===== src/rtl/posit_stream_pkg.sv =====
// rtl/posit_stream_pkg.sv - shared types and constants for the posit8 MAC stream feeder
package posit_stream_pkg;

  typedef enum logic [2:0] {
    LOAD,
    CLEAR,
    STREAM,
    DRAIN,
    DONE
  } state_e;

  localparam logic [7:0] POSIT_ZERO = 8'h00;
  localparam logic [7:0] POSIT_NAR  = 8'h80;
  localparam logic [7:0] POSIT_ONE  = 8'h40;

  localparam int DEFAULT_DEPTH = 16;

endpackage


===== src/rtl/posit_pair_buf.sv =====
// rtl/posit_pair_buf.sv - operand-pair register array, one write port, one combinational read port
module posit_pair_buf #(
  parameter int DEPTH = 16,
  parameter int AW    = $clog2(DEPTH)
) (
  input  logic          clk_i,
  input  logic          wr_en_i,
  input  logic [AW-1:0] wr_addr_i,
  input  logic [15:0]   wr_data_i,
  input  logic [AW-1:0] rd_addr_i,
  output logic [15:0]   rd_data_o
);

  // Contents are deliberately not reset; fill/pointers in the parent define validity.
  logic [15:0] mem_q [DEPTH];

  always_ff @(posedge clk_i) begin
    if (wr_en_i) begin
      mem_q[wr_addr_i] <= wr_data_i;
    end
  end

  assign rd_data_o = mem_q[rd_addr_i];

endmodule


===== src/rtl/posit_mac_stream_feeder.sv =====
// rtl/posit_mac_stream_feeder.sv - buffers posit8 operand pairs and streams them into the MAC
module posit_mac_stream_feeder
  import posit_stream_pkg::*;
#(
  parameter int DEPTH = DEFAULT_DEPTH,
  parameter int CNT_W = $clog2(DEPTH) + 1
) (
  input  logic             clk,
  input  logic             rst,
  input  logic             in_valid,
  output logic             in_ready,
  input  logic [7:0]       in_a,
  input  logic [7:0]       in_b,
  input  logic             start,
  output logic             busy,
  output logic [CNT_W-1:0] fill,
  output logic [7:0]       mac_a,
  output logic [7:0]       mac_b,
  output logic             mac_ena,
  output logic             mac_clr,
  input  logic [7:0]       mac_res,
  output logic             res_valid,
  input  logic             res_ready,
  output logic [7:0]       res_data
);

  localparam int AW = $clog2(DEPTH);

  state_e           state_q, state_d;
  logic [CNT_W-1:0] fill_q, fill_d;
  logic [AW-1:0]    wr_ptr_q, wr_ptr_d;
  logic [CNT_W-1:0] rd_ptr_q, rd_ptr_d;
  logic [7:0]       mac_a_q, mac_a_d;
  logic [7:0]       mac_b_q, mac_b_d;
  logic             mac_ena_q, mac_ena_d;
  logic             mac_clr_q, mac_clr_d;
  logic             res_valid_q, res_valid_d;
  logic [7:0]       res_data_q, res_data_d;

  logic             load_hs;
  logic [15:0]      rd_data;

  assign in_ready = (state_q == LOAD) && (fill_q < CNT_W'(DEPTH));
  assign busy     = (state_q != LOAD);
  assign load_hs  = in_valid & in_ready;

  posit_pair_buf #(
    .DEPTH (DEPTH)
  ) u_buf (
    .clk_i     (clk),
    .wr_en_i   (load_hs),
    .wr_addr_i (wr_ptr_q),
    .wr_data_i ({in_a, in_b}),
    .rd_addr_i (rd_ptr_q[AW-1:0]),
    .rd_data_o (rd_data)
  );

  // Outputs are registered, so each state computes what the MAC sees in the following cycle.
  // rd_ptr is one bit wider than the address so a full buffer can be told apart from empty.
  always_comb begin
    state_d     = state_q;
    fill_d      = fill_q;
    wr_ptr_d    = wr_ptr_q;
    rd_ptr_d    = rd_ptr_q;
    mac_a_d     = POSIT_ZERO;
    mac_b_d     = POSIT_ZERO;
    mac_ena_d   = 1'b0;
    mac_clr_d   = 1'b0;
    res_valid_d = 1'b0;
    res_data_d  = res_data_q;
    case (state_q)
      LOAD: begin
        rd_ptr_d = '0;
        if (load_hs) begin
          wr_ptr_d = wr_ptr_q + AW'(1);
          fill_d   = fill_q + CNT_W'(1);
        end
        if (start) begin
          if ((fill_q != '0) || load_hs) begin
            state_d   = CLEAR;
            mac_clr_d = 1'b1;
          end else begin
            state_d     = DONE;
            res_valid_d = 1'b1;
            res_data_d  = POSIT_ZERO;
          end
        end
      end
      CLEAR: begin
        state_d              = STREAM;
        mac_ena_d            = 1'b1;
        {mac_a_d, mac_b_d}   = rd_data;
        rd_ptr_d             = rd_ptr_q + CNT_W'(1);
      end
      STREAM: begin
        if (rd_ptr_q == fill_q) begin
          state_d = DRAIN;
        end else begin
          mac_ena_d          = 1'b1;
          {mac_a_d, mac_b_d} = rd_data;
          rd_ptr_d           = rd_ptr_q + CNT_W'(1);
        end
      end
      DRAIN: begin
        state_d     = DONE;
        res_valid_d = 1'b1;
        res_data_d  = mac_res;
      end
      DONE: begin
        if (res_ready) begin
          state_d  = LOAD;
          fill_d   = '0;
          wr_ptr_d = '0;
        end else begin
          res_valid_d = 1'b1;
        end
      end
      default: state_d = LOAD;
    endcase
  end

  always_ff @(posedge clk) begin
    if (rst) begin
      state_q     <= LOAD;
      fill_q      <= '0;
      wr_ptr_q    <= '0;
      rd_ptr_q    <= '0;
      mac_a_q     <= POSIT_ZERO;
      mac_b_q     <= POSIT_ZERO;
      mac_ena_q   <= 1'b0;
      mac_clr_q   <= 1'b0;
      res_valid_q <= 1'b0;
      res_data_q  <= POSIT_ZERO;
    end else begin
      state_q     <= state_d;
      fill_q      <= fill_d;
      wr_ptr_q    <= wr_ptr_d;
      rd_ptr_q    <= rd_ptr_d;
      mac_a_q     <= mac_a_d;
      mac_b_q     <= mac_b_d;
      mac_ena_q   <= mac_ena_d;
      mac_clr_q   <= mac_clr_d;
      res_valid_q <= res_valid_d;
      res_data_q  <= res_data_d;
    end
  end

  assign fill      = fill_q;
  assign mac_a     = mac_a_q;
  assign mac_b     = mac_b_q;
  assign mac_ena   = mac_ena_q;
  assign mac_clr   = mac_clr_q;
  assign res_valid = res_valid_q;
  assign res_data  = res_data_q;

endmodule


===== config.mk =====
export PLATFORM = ihp-sg13g2
export DESIGN_NAME = posit_mac_stream_feeder
export DESIGN_NICKNAME = d
export VERILOG_FILES = /design/src/rtl/posit_stream_pkg.sv /design/src/rtl/posit_pair_buf.sv /design/src/rtl/posit_mac_stream_feeder.sv
export SDC_FILE = /design/constraint.sdc
export NUM_CORES = 1
export LEC_CHECK = 0
export ABC_AREA = 1
export BUFFER_PORTS_ARGS = -buffer_cell sg13g2_buf_2
export CAP_MARGIN = 20
export CORE_MARGIN = 20
export CORE_UTILIZATION = 55
export DETAILED_ROUTE_END_ITERATION = 10
export HOLD_SLACK_MARGIN = 0.02
export MAX_ROUTING_LAYER = Metal4
export PLACE_DENSITY_LB_ADDON = 0.08
export SYNTH_ARGS = -nofsm -noshare
export SYNTH_HDL_FRONTEND = slang
export SYNTH_HIERARCHICAL = 1
export SYNTH_SLANG_ARGS = --single-unit
export TNS_END_PERCENT = 100

===== constraint.sdc =====
create_clock -name clk -period 2.05 [get_ports clk]
set_clock_uncertainty 0.15 [all_clocks]
set_input_delay 0.41 -clock clk [delete_from_list [all_inputs] [get_ports clk]]
set_output_delay 0.41 -clock clk [all_outputs]
set_load 0.005 [all_outputs]

======== Yosys cells after proc, flatten, opt, wreduce, memory -nomap -nowiden ========
Memory sizes are Yosys's and may differ from the RTL's. A register that Yosys moved wholly into a read port is not among the register bits.
Cells that the tools add are included.
Widths: inputs -> output; s select.
operators by class
  add/subtract/negate cells ............... 3
  order comparisons ....................... 1
  eq/ne operators ......................... 11
  multiplexer cells ....................... 31
  bitwise logic cells ..................... 3
  reduce and logical (&&, ||, !) cells .... 13
operator list
  operator             number
  $pmux 8 s2           3
  $mux 8               4
  $mux 4               4
  $mux 5               3
  $pmux 3 s5           1
  $pmux 5 s3           1
  $mux 3               4
  $ne 2x2->1 const B   6
  $add 5x1->5 const B  2
  $pmux 5 s2           1
  $reduce_and 3->1     3
  $pmux 4 s2           1
  $mux 1               7
  $eq 3x2->1 const B   2
  $reduce_bool 3->1    2
  $eq 5x5->1           1
  $lt 5x5->1 const B   1
  $reduce_bool 5->1    1
  $add 4x1->4 const B  1
  $reduce_bool 2->1    2
  $eq 3x1->1 const B   1
  $eq 3x3->1 const B   1
  $logic_not 3->1      1
  $pmux 1 s3           1
  other kinds (7)      8
storage, ports and cells
  bits in registers ....................... 44
  RAM bits ................................ 256
  bits of input ports ..................... 29
  output and inout bits ................... 34
  logic and storage cells ................. 73
  memories kept ........................... 1
memories
  memory       depth  width  read ports  clocked after memory_dff  wr ports  RTL line              source
  u_buf.mem_q  16     16     1           1                         1         posit_pair_buf.sv:15  logic [15:0] mem_q [DEPTH];

======== Logic depth before layout (Yosys ltp) ========
Gate-level depths: netlist (run 1).
  depth after elaboration ................. 7
  mapped depth ............................ 11
  depth with buffers taken out ............ 10

======== Modules after synthesis ========
The synthesis (run 1) kept the hierarchy.
by module, submodules not included
  module                   instances  cells each  area each (µm²)  seq. area each (µm²)
  posit_pair_buf           1          1523        23324.1          12541.1
  posit_mac_stream_feeder  1          209         3636.1           2155.5

======== Worst setup path after synthesis (run 1) ========
No wires, ideal clock.
  path type ............................... input-to-reg
  start point ............................. input port in_valid
  end point ............................... memory u_buf.mem_q[10][0]
  library setup time ...................... 0.128 ns
  data arrival time ....................... 1.319 ns
  required time ........................... 1.772 ns
  path slack .............................. 0.453 ns
  stages .................................. 7
  buffers on the path ..................... 1
  cells stage by stage .................... nand4_1 -> inv_1 -> inv_4 -> nor3_2 -> nand2_2 -> buf_8 -> o21ai_1
on the way
  cells in the longest elaborated chain, start to end .. 3
ends and longest elaborated chain
  item                          RTL line                       source
  from (decl)                   posit_mac_stream_feeder.sv:10  input logic in_valid,
  $and 1x1->1                   posit_mac_stream_feeder.sv:45  assign load_hs = in_valid & in_ready;
  net load_hs                   posit_mac_stream_feeder.sv:40  logic load_hs;
  $mux 1                        posit_pair_buf.sv:18           if (wr_en_i) begin
  $mux 1 (not written as such)  posit_pair_buf.sv:19           mem_q[wr_addr_i] <= wr_data_i;
  to (decl)                     posit_pair_buf.sv:15
The timed path passes the listed nets, and every way through them passes these cells.

======== Worst setup path in the final report (run 1) ========
  start point ............................. register fill_q[4] (netlist: fill[4])
  end point ............................... memory u_buf.mem_q[13][9]
on the way
  cells in the longest elaborated chain, start to end .. 5
ends and longest elaborated chain
  item                          RTL line                        source
  from (decl)                   posit_mac_stream_feeder.sv:30   logic [CNT_W-1:0] fill_q, fill_d;
  from (signal assigned)        posit_mac_stream_feeder.sv:136  fill_q <= fill_d;
  $lt 5x5->1                    posit_mac_stream_feeder.sv:43   assign in_ready = (state_q == LOAD) && (fill_q < CNT_W'(DEPTH));
  $logic_and 1x1->1             posit_mac_stream_feeder.sv:43
  $and 1x1->1                   posit_mac_stream_feeder.sv:45
  net load_hs                   posit_mac_stream_feeder.sv:40
  $mux 1                        posit_pair_buf.sv:18
  $mux 1 (not written as such)  posit_pair_buf.sv:19
The timed path passes the listed nets, and every way through them passes these cells.

==> impl_metrics.ini, run 1 <==
[status]
outcome = completed

[global_routing]
grt-ovfl-total = 0
grt_first_pass_wirelength_um = 82200
grtUsageTotal_pct = 13.9
grt_antenna_before_repair = 0
grt_max_degree = 9
grt_pass1_vias = 12300

[clock_network]
postCtsSetupBuffers = 0
h-tree-depth = 3
cts-buffers-inserted = 47
tritoncts = done
cts_hold_repair.buffers = 0
cts.reportedPaths.clkPinSlew_ns = 0.03
ctsRootBufferMaster = sg13g2_buf_8
post_cts.resized_instances = 0
longest_clk_path_bufs = 3
insertion_delay_ns = 0.31
cts.sinks = 300

[layout]
antenna_cells = 0
finish.net_count = 2256
multi_input_area_um2 = 10100
layout_cell_share_with_drive_strength_beyond_1_pct = 10.4
regArea_um2 = 14700
nFillCells = 2390
area_growth_pct = 18.5

[synthesis]
ys_dominant_reg_cell = sg13g2_dfrbpq_1
yosysWarningCount = 4
fraction_of_synthesized_cell_area_taken_by_the_top_area_cell_type_pct = 54.5
synth.top_cells.by_area = sg13g2_dfrbpq_1 (55%), sg13g2_nand2_1 (12%), sg13g2_o21ai_1 (7.6%), sg13g2_nand3_1 (5.9%), sg13g2_a21oi_1 (3.0%)
number_of_flip_flops_and_latches_in_the_synthesized_netlist = 300
post_synth.cell_area_avg_um2 = 15.6
syn_area_um2 = 27000
yosysSeqAreaShare_pct = 54.5
dominant_cell_by_count_in_the_synthesized_netlist = sg13g2_nand2_1
unique_masters_post_synth = 29
synth.cells.most_frequent = sg13g2_nand2_1 (450), sg13g2_dfrbpq_1 (300), sg13g2_o21ai_1 (226)
netlist_instances = 1732
netlist.top_cell.by_area = sg13g2_dfrbpq_1

[routing]
drtPass1Iterations = 4
detail_route.wl_per_cell_um = 23.7
post-route-drc-count = 0
ant_nets = 0
route.vias.total = 12200
vias_per_cell = 5.49
drtIter0Drc = 610
postRouteWirelength_um = 52900

[timing]
max_slew_margin_pct = 86.4
number_of_endpoints_with_negative_hold_slack_in_the_final_report = 0
achievable-frequency_ghz = 0.574
fin_hold_ws_ns = 0.112
pins_over_their_fanout_limit = 0
grt_setup_unrepaired = false
setup_violations = 0
tightestPinTransition_ns = 0.342
timing.final.max_slew_violations = 0
minimum_clock_period_ns = 1.74
fin_crit_sh_pct = 84.9
fin_setup_tns_ns = 0

[setup_path]
critPathMostFrequentCell = sg13g2_inv_1
crit_chain = inv_1 -> nand4_1 -> inv_1 -> nand3_1 -> nor2_2 -> buf_2 -> buf_1 -> nor2_1 -> a21oi_1
required_ns = 2.08
worst_path_max_delay_cell = sg13g2_nand3_1
path_max_fanout = 8
max_stage_delay_ns = 0.22
worstSetupEndpointType = register
setup_crit_start_kind = register
crit_path_class = reg2reg
arrival_ns = 1.77

[floorplan]
pin_count = 63
die_height_um = 261
floorplan.rows = 57
effective_utilization_at_floorplan_pct = 56.7
die_area_um2 = 68300
floorplan.tapcells = 0
dieWidth_um = 261
core_area_um2 = 47600

[hold_path]
min-delay-path-class = in2reg

[power_and_ir_drop]
maximum_resistive_drop_on_vdd_v = 0.0228
cellLeakagePower_nw = 1140
power_per_cell_area_nw_per_um2 = 525

[run]
cap_violations = 0

[placement]
detailedPlacementHpwl_um = 40100
port_buffers = 62
gp_routability_congestion = 0.589
==> per-layer routing <==
metal	vias up	part of all wire (%)	global-route usage [%]	wire [µm]
Metal1	6507	-	-	-
Metal2	5474	52	24.6	27700
Metal3	246	45	16.5	23700
Metal4	0	2.9	0	1530
Metal5	-	0	-	0
==> worst max-delay path: cells and delay by family (launching register included) <==
kind | cells | cell delay, ns
buffers and inverters | 4 | 0.61
AO/OA/AOI/OAI | 1 | 0.08
flip-flops | 1 | 0.21
AND/OR/NAND/NOR | 4 | 0.55
==> cell families (layout without fill, tap and decap cells) <==
group | count (synthesis) | in the layout | synth area share, %
AO/OA/AOI/OAI | 316 | 316 | 10.6
AND/OR/NAND/NOR | 875 | 875 | 26.5
flip-flops | 300 | 300 | 54.5
XOR/XNOR | 8 | 8 | 0.431
buffers and inverters | 231 | 429 | 7.87
other | 2 | 300 | 0.0538
==> where the power goes <==
part | switching [mW] | total, mW | internal (mW)
combinational | 1.57 | 2.60 | 1.04
clock | 1.71 | 4.87 | 3.15
sequential | 0.284 | 9.31 | 9.03
==> placed cells by master (no fill, tap or decap), types with 12 or more instances in the layout <==
master and count:
sg13g2_nand2_1 450, sg13g2_dfrbpq_1 300, sg13g2_tiehi 300, sg13g2_o21ai_1 226
sg13g2_nand3_1 175, sg13g2_buf_1 165, sg13g2_inv_1 98, sg13g2_a21oi_1 90
sg13g2_buf_2 89, sg13g2_nor2_1 84, sg13g2_nand2b_1 82, sg13g2_nand2_2 46
sg13g2_buf_16 40, sg13g2_buf_4 14, sg13g2_buf_8 12
==> registers in the layout (all words and copies together) (netlist names) <==
name         count
mac_b            8
mac_a            8
state_q          3
res_data         8
mac_ena          1
mac_clr          1
wr_ptr_q         4
u_buf/mem_q    256
res_valid        1
fill             5
rd_ptr_q         5
==> through the flow <==
stage               instance area [µm²]  cells  utilization [%]  setup slack (ns)  power (mW)
finish                            31900   2228             67.1             0.309        16.8
global route                      31900   2228             67.1             0.158        17.4
global placement                  29900   2178             62.9             0.140        11.9
floorplan                         29100   2030                -             0.453        11.1
CTS                               31900   2228             67.1             0.278        16.8
detailed placement                29900   2178             62.9             0.119        12.0
==> layout make-up <==
| cell class | instances | share of cell area (%) |
|---|---|---|
| sequential | 300 | 46.0 |
| multi-input combinational | 1199 | 31.7 |
| timing repair buffer | 271 | 7.13 |
| tie | 300 | 6.82 |
| clock buffer | 49 | 6.34 |
| inverter | 108 | 1.95 |
| clock inverter | 1 | 0.0341 |
==> final timing paths <==
kind	start	end	slack (ns)	depth (start not counted)
hold / removal	start	mac_clr	0.11	3
hold reg to reg	u_buf/mem_q[4][3]	u_buf/mem_q[4][3]	0.13	2
setup reg to reg	fill[4]	u_buf/mem_q[13][9]	0.31	9
setup / recovery	fill[4]	u_buf/mem_q[13][9]	0.31	9
Note: power is estimated with default switching activity, not from simulation.
==> run 2: changes to the inputs <==
- ABC_AREA: 1 -> 0
- clock period: 2.05 -> 1.4 ns (I/O delays scaled with it)
==> impl_metrics.ini, run 2 <==
[routing]
drtPass1Iterations = 4
routed-wl-metal4_um = 625
detail_route.wl_per_cell_um = 30.3
postRouteWirelength_um = 44500
wl_metal2_um = 23800
drtIter0Drc = 277
post-route-drc-count = 0
ant_nets = 0
vias_per_cell = 5.71
route.vias.total = 8381
metal3_wirelength_um = 20000

[synthesis]
yosysWarningCount = 4
ys_dominant_reg_cell = sg13g2_dfrbpq_1
dominant_cell_by_count_in_the_synthesized_netlist = sg13g2_dfrbpq_1
number_of_flip_flops_and_latches_in_the_synthesized_netlist = 300
netlist.top_cell.by_area = sg13g2_dfrbpq_1
unique_masters_post_synth = 37
post_synth.cell_area_avg_um2 = 26.8
syn_area_um2 = 25600
synth.top_cells.by_area = sg13g2_dfrbpq_1 (58%), sg13g2_mux2_1 (17%), sg13g2_mux4_1 (9.5%), sg13g2_buf_8 (2.5%), sg13g2_a22oi_1 (1.4%)
fraction_of_synthesized_cell_area_taken_by_the_top_area_cell_type_pct = 57.5
netlist_instances = 952
synth.cells.most_frequent = sg13g2_dfrbpq_1 (300), sg13g2_mux2_1 (244), sg13g2_mux4_1 (64)
yosysSeqAreaShare_pct = 57.5

[timing]
number_of_endpoints_with_negative_hold_slack_in_the_final_report = 0
timing.final.ws_setup_ns = -0.161
achievable-frequency_ghz = 0.640
fin_setup_tns_ns = -27.10
pins_over_their_fanout_limit = 0
timing.final.max_slew_violations = 0
minimum_clock_period_ns = 1.56
tightestPinTransition_ns = 0.286
fin_crit_sh_pct = 112
grt_setup_unrepaired = true
max_slew_margin_pct = 88.6
setup_violations = 254

[floorplan]
floorplan.tapcells = 0
dieWidth_um = 256
core_area_um2 = 45500
die_height_um = 256
effective_utilization_at_floorplan_pct = 56.1
pin_count = 63
floorplan.rows = 56
die_area_um2 = 65300

[placement]
port_buffers = 62
gp_routability_congestion = 0.588
place_ws_ns = -0.324
detailedPlacementHpwl_um = 32200

[layout]
finish.net_count = 1496
antenna_cells = 0
layout_cell_share_with_drive_strength_beyond_1_pct = 18.1
area_growth_pct = 25.4
number_of_flip_flops_under_the_largest_register_name = 256
most_frequent_standard_cell_in_the_layout_excluding_fill_and_tap_cells = sg13g2_tiehi
commonest_cells_after_routing_fill_and_taps_aside = sg13g2_tiehi (300), sg13g2_dfrbpq_1 (297), sg13g2_mux2_1 (244)
fin_util_pct = 70.4
largest_register = u_buf/mem_q

[status]
outcome = finished with violations
violations_in_the_final_reports = setup timing

[clock_network]
h-tree-depth = 3
cts-buffers-inserted = 47
insertion_delay_ns = 0.31
longest_clk_path_bufs = 3
cts.sinks = 300
cts.reportedPaths.clkPinSlew_ns = 0.02
ctsRootBufferMaster = sg13g2_buf_8
tritoncts = done

[power_and_ir_drop]
power_per_cell_area_nw_per_um2 = 742
maximum_resistive_drop_on_vdd_v = 0.0126
post-layout-total-power_mw = 23.8
cellLeakagePower_nw = 1120

[global_routing]
grt_use_metal2_pct = 21.8
grt_antenna_before_repair = 0
grtUsageTotal_pct = 12.3
grt_pass1_vias = 9045
global_route.usage.metal3_pct = 14.5
gr-max-usage-layer = Metal2
grt-ovfl-total = 0
grt_max_degree = 9
grt_first_pass_wirelength_um = 66700
metal4_usage_in_global_routing_pct = 0

[setup_path]
crit_path_class = reg2reg
arrival_ns = 1.60
required_ns = 1.43
path_max_fanout = 8
setup_crit_start_kind = register
ff2ff_path_depth = 7
worstSetupEndpointType = register

[hold_path]
min_path_cells = 2
min-delay-path-class = in2reg

[run]
cap_violations = 0
-- run 2: cell types whose count changed in the layout (fill, tap and decap cells not counted), sizes merged, moves of 33 or more --
cell	before	now
mux2	0	257
nand2	496	45
o21ai	226	19
a21oi	90	12
a22oi	0	33
nand2b	82	8
mux4	0	64
nor2	89	26
nand3	175	6
inv	109	7
-- run 2: layer usage --
layer   vias to the layer above  share of wire, %
Metal1                     4483                 -
Metal2                     3803                54
Metal3                       95                45
Metal4                        0               1.4
Metal5                        -                 0
-- run 2: worst max-delay path: stages (launching register included) --
cell             delay (ns)
sg13g2_dfrbpq_1        0.17
sg13g2_nand2b_2        0.11
sg13g2_nor4_2          0.13
sg13g2_buf_8           0.12
sg13g2_nand2b_1        0.14
sg13g2_nor3_1          0.20
sg13g2_buf_4           0.21
sg13g2_mux2_1          0.19
-- run 2: what timing repair did --
action | in CTS | in global routing
setup endpoints to repair | 264 | 287
gates resized for setup | 55 | 36
gates cloned | 0 | 0
hold buffers | 8 | 0
setup buffers | 14 | 17
pin swaps | 6 | 12
endpoints found under the hold margin | 8 | 0
-- run 2: power by group --
| part | total, mW | switching (mW) | internal (mW) |
|---|---|---|---|
| registers | 13.7 | 0.418 | 13.3 |
| clock network | 7.08 | 2.46 | 4.61 |
| logic | 3.01 | 1.26 | 1.75 |
-- run 2: final cells by class --
class,instances,area (µm²)
clock buffers,49,2030
clock inverters,1,10.9
fillers,1854,13500
inverters,6,32.7
multi-input cells,544,9360
flip-flops and latches,300,14700
tie cells,300,2180
repair buffers,268,3740
-- run 2: logic make-up after synthesis --
family	after synthesis	share of synthesized area [%]
DFF	300	57.5
other	2	0.0568
and+or+nand+nor	142	4.98
buffers and inverters	106	6.08
AOI/OAI and AO/OA	68	2.76
muxes	321	27.9
xor gates and xnor gates	13	0.738
-- run 2: final timing paths --
| kind | to | startpoint | slack (ns) |
|---|---|---|---|
| worst min-delay path | u_buf/mem_q[9][2] | in_b[2] | 0.04 |
| worst max register to register | u_buf/mem_q[4][9] | fill[4] | -0.16 |
| worst min register to register | res_data[2] | res_data[2] | 0.14 |
| worst max-delay path | u_buf/mem_q[4][9] | fill[4] | -0.16 |
-- run 2: per-stage QoR --
step | hold slack, ns | std cells | instance area, µm²
after floorplan | 0.130 | 1250 | 27800
after global placement | 0.133 | 1381 | 28900
final | 0.0425 | 1468 | 32000
after CTS | 0.0211 | 1453 | 31700
after global routing | 0.0226 | 1468 | 32000
after detailed placement | 0.137 | 1381 | 28900
==> run 3: changes to the inputs <==
- REMOVE_ABC_BUFFERS: not set -> 1
- clock period: 1.4 -> 1.8 ns (I/O delays scaled with it)
==> impl_metrics.ini, run 3 (synthesis results as in run 2) <==
[routing]
route.vias.total = 7977
postRouteWirelength_um = 42400
ant_nets = 0
detail_route.wl_per_cell_um = 30.2
drtPass1Iterations = 4
wl_metal2_um = 23000
drtIter0Drc = 314
metal3_wirelength_um = 19200
highest-signal-layer = Metal4
post-route-drc-count = 0
routed-wl-metal4_um = 254
vias_per_cell = 5.69

[clock_network]
tritoncts = done
longest_clk_path_bufs = 3
cts.sinks = 300
insertion_delay_ns = 0.31
ctsRootBufferMaster = sg13g2_buf_8
cts.reportedPaths.clkPinSlew_ns = 0.03
cts_hold_repair.buffers = 0
h-tree-depth = 3
cts-buffers-inserted = 47

[setup_path]
path_max_fanout = 7
arrival_ns = 1.18
crit_path_class = reg2out
worstSetupEndpointType = output port
setup_crit_start_kind = register
required_ns = 1.29

[timing]
minimum_clock_period_ns = 1.69
setup_violations = 0
grt_setup_unrepaired = false
number_of_endpoints_with_negative_hold_slack_in_the_final_report = 0
max_slew_margin_pct = 84.0
tightestPinTransition_ns = 0.402
timing.final.max_slew_violations = 0
achievable-frequency_ghz = 0.591
fin_crit_sh_pct = 93.9
pins_over_their_fanout_limit = 0

[placement]
port_buffers = 62
detailedPlacementHpwl_um = 31400
numPlacedInstances = 1351
gp_routability_congestion = 0.587

[global_routing]
grt_antenna_before_repair = 0
grt-ovfl-total = 0
grt_pass1_vias = 8888
grt_max_degree = 9
grtUsageTotal_pct = 11.9
grt_first_pass_wirelength_um = 64800

[layout]
antenna_cells = 0
commonest_cells_after_routing_fill_and_taps_aside = sg13g2_dfrbpq_1 (300), sg13g2_tiehi (300), sg13g2_mux2_1 (244)
largest_register = u_buf/mem_q
stdcell_count = 1402
area_growth_pct = 19.6
number_of_flip_flops_under_the_largest_register_name = 256
layout_cell_share_with_drive_strength_beyond_1_pct = 14.9
nFillCells = 1950
finish.net_count = 1430

[run]
cap_violations = 0

[floorplan]
dieWidth_um = 256
core_area_um2 = 45500
effective_utilization_at_floorplan_pct = 56.1
die_area_um2 = 65300
die_height_um = 256
floorplan.tapcells = 0
pin_count = 63
floorplan.rows = 56

[hold_path]
min-delay-path-class = in2reg

[power_and_ir_drop]
cellLeakagePower_nw = 1170
post-layout-total-power_mw = 18.2
power_per_cell_area_nw_per_um2 = 596
maximum_resistive_drop_on_vdd_v = 0.00881

[status]
outcome = completed
run 3: cell count changes in the layout (fill, tap and decap cells not counted), moves of 8 or more:
cell                  before  now
sg13g2_nor2_1             17   25
sg13g2_buf_8              59   47
sg13g2_nor2_2              9    1
sg13g2_dlygate4sd3_1       8    0
sg13g2_buf_1              88   70
sg13g2_buf_16             57   40
run 3: layout make-up:
| class | instances | area [µm²] | share of cell area [%] |
|---|---|---|---|
| Timing Repair Buffer | 202 | 2310 | 7.55 |
| Clock buffer | 49 | 2030 | 6.63 |
| Tie cell | 300 | 2180 | 7.13 |
| Sequential cell | 300 | 14700 | 48.1 |
| Inverter | 6 | 32.7 | 0.107 |
| Multi-Input combinational cell | 544 | 9300 | 30.5 |
| Clock inverter | 1 | 10.9 | 0.0356 |
run 3: where the power goes:
group / internal, mW / total [mW] / switching (mW)
combinational: 1.19 / 2.05 / 0.856
clock: 3.59 / 5.50 / 1.91
sequential: 10.3 / 10.7 / 0.335
total: 15.1 / 18.2 / 3.10
run 3: path summary, 6_finish.rpt:
| path | slack [ns] | cells past startpoint | to | from |
|---|---|---|---|---|
| setup / recovery | 0.11 | 5 | in_ready | state_q[2] |
| hold / removal | 0.06 | 3 | res_data[3] | mac_res[3] |
| setup reg to reg | 0.14 | 8 | u_buf/mem_q[9][12] | fill[4] |
| hold reg to reg | 0.14 | 2 | res_data[3] | res_data[3] |
run 3: worst max-delay path, stage by stage, from the launching register on:
cell,delay (ns)
sg13g2_dfrbpq_1,0.20
sg13g2_buf_1,0.15
sg13g2_or2_1,0.20
sg13g2_nand2b_2,0.15
sg13g2_nor2_1,0.08
sg13g2_buf_2,0.10
run 3: per-stage QoR:
| stage | setup WS [ns] | setup TNS, ns | hold slack, ns | utilization, % | area, µm² |
|---|---|---|---|---|---|
| after CTS | 0.0623 | 0 | 0.0330 | 67.1 | 30500 |
| after global routing | 0.0102 | 0 | 0.0229 | 67.1 | 30600 |
| final | 0.109 | 0 | 0.0584 | 67.1 | 30600 |
| after detailed placement | -0.0552 | -1.69 | 0.135 | 62.6 | 28500 |
| after floorplan | -1.25 | -82.56 | 0.130 | - | 26200 |
| after global placement | -0.0211 | -0.542 | 0.132 | 62.6 | 28500 |
run 3: routing by layer:
| layer | global-route usage, % | up-vias |
|---|---|---|
| Metal1 | - | 4347 |
| Metal2 | 20.6 | 3568 |
| Metal3 | 14.3 | 62 |
| Metal4 | 0.0600 | 0 |
| Metal5 | - | - |
run 3: what timing repair did:
action                     CTS  global route
setup buffers                0             1
hold endpoints to repair     0             0
gates resized for setup      0             3
setup endpoints to repair    0             8
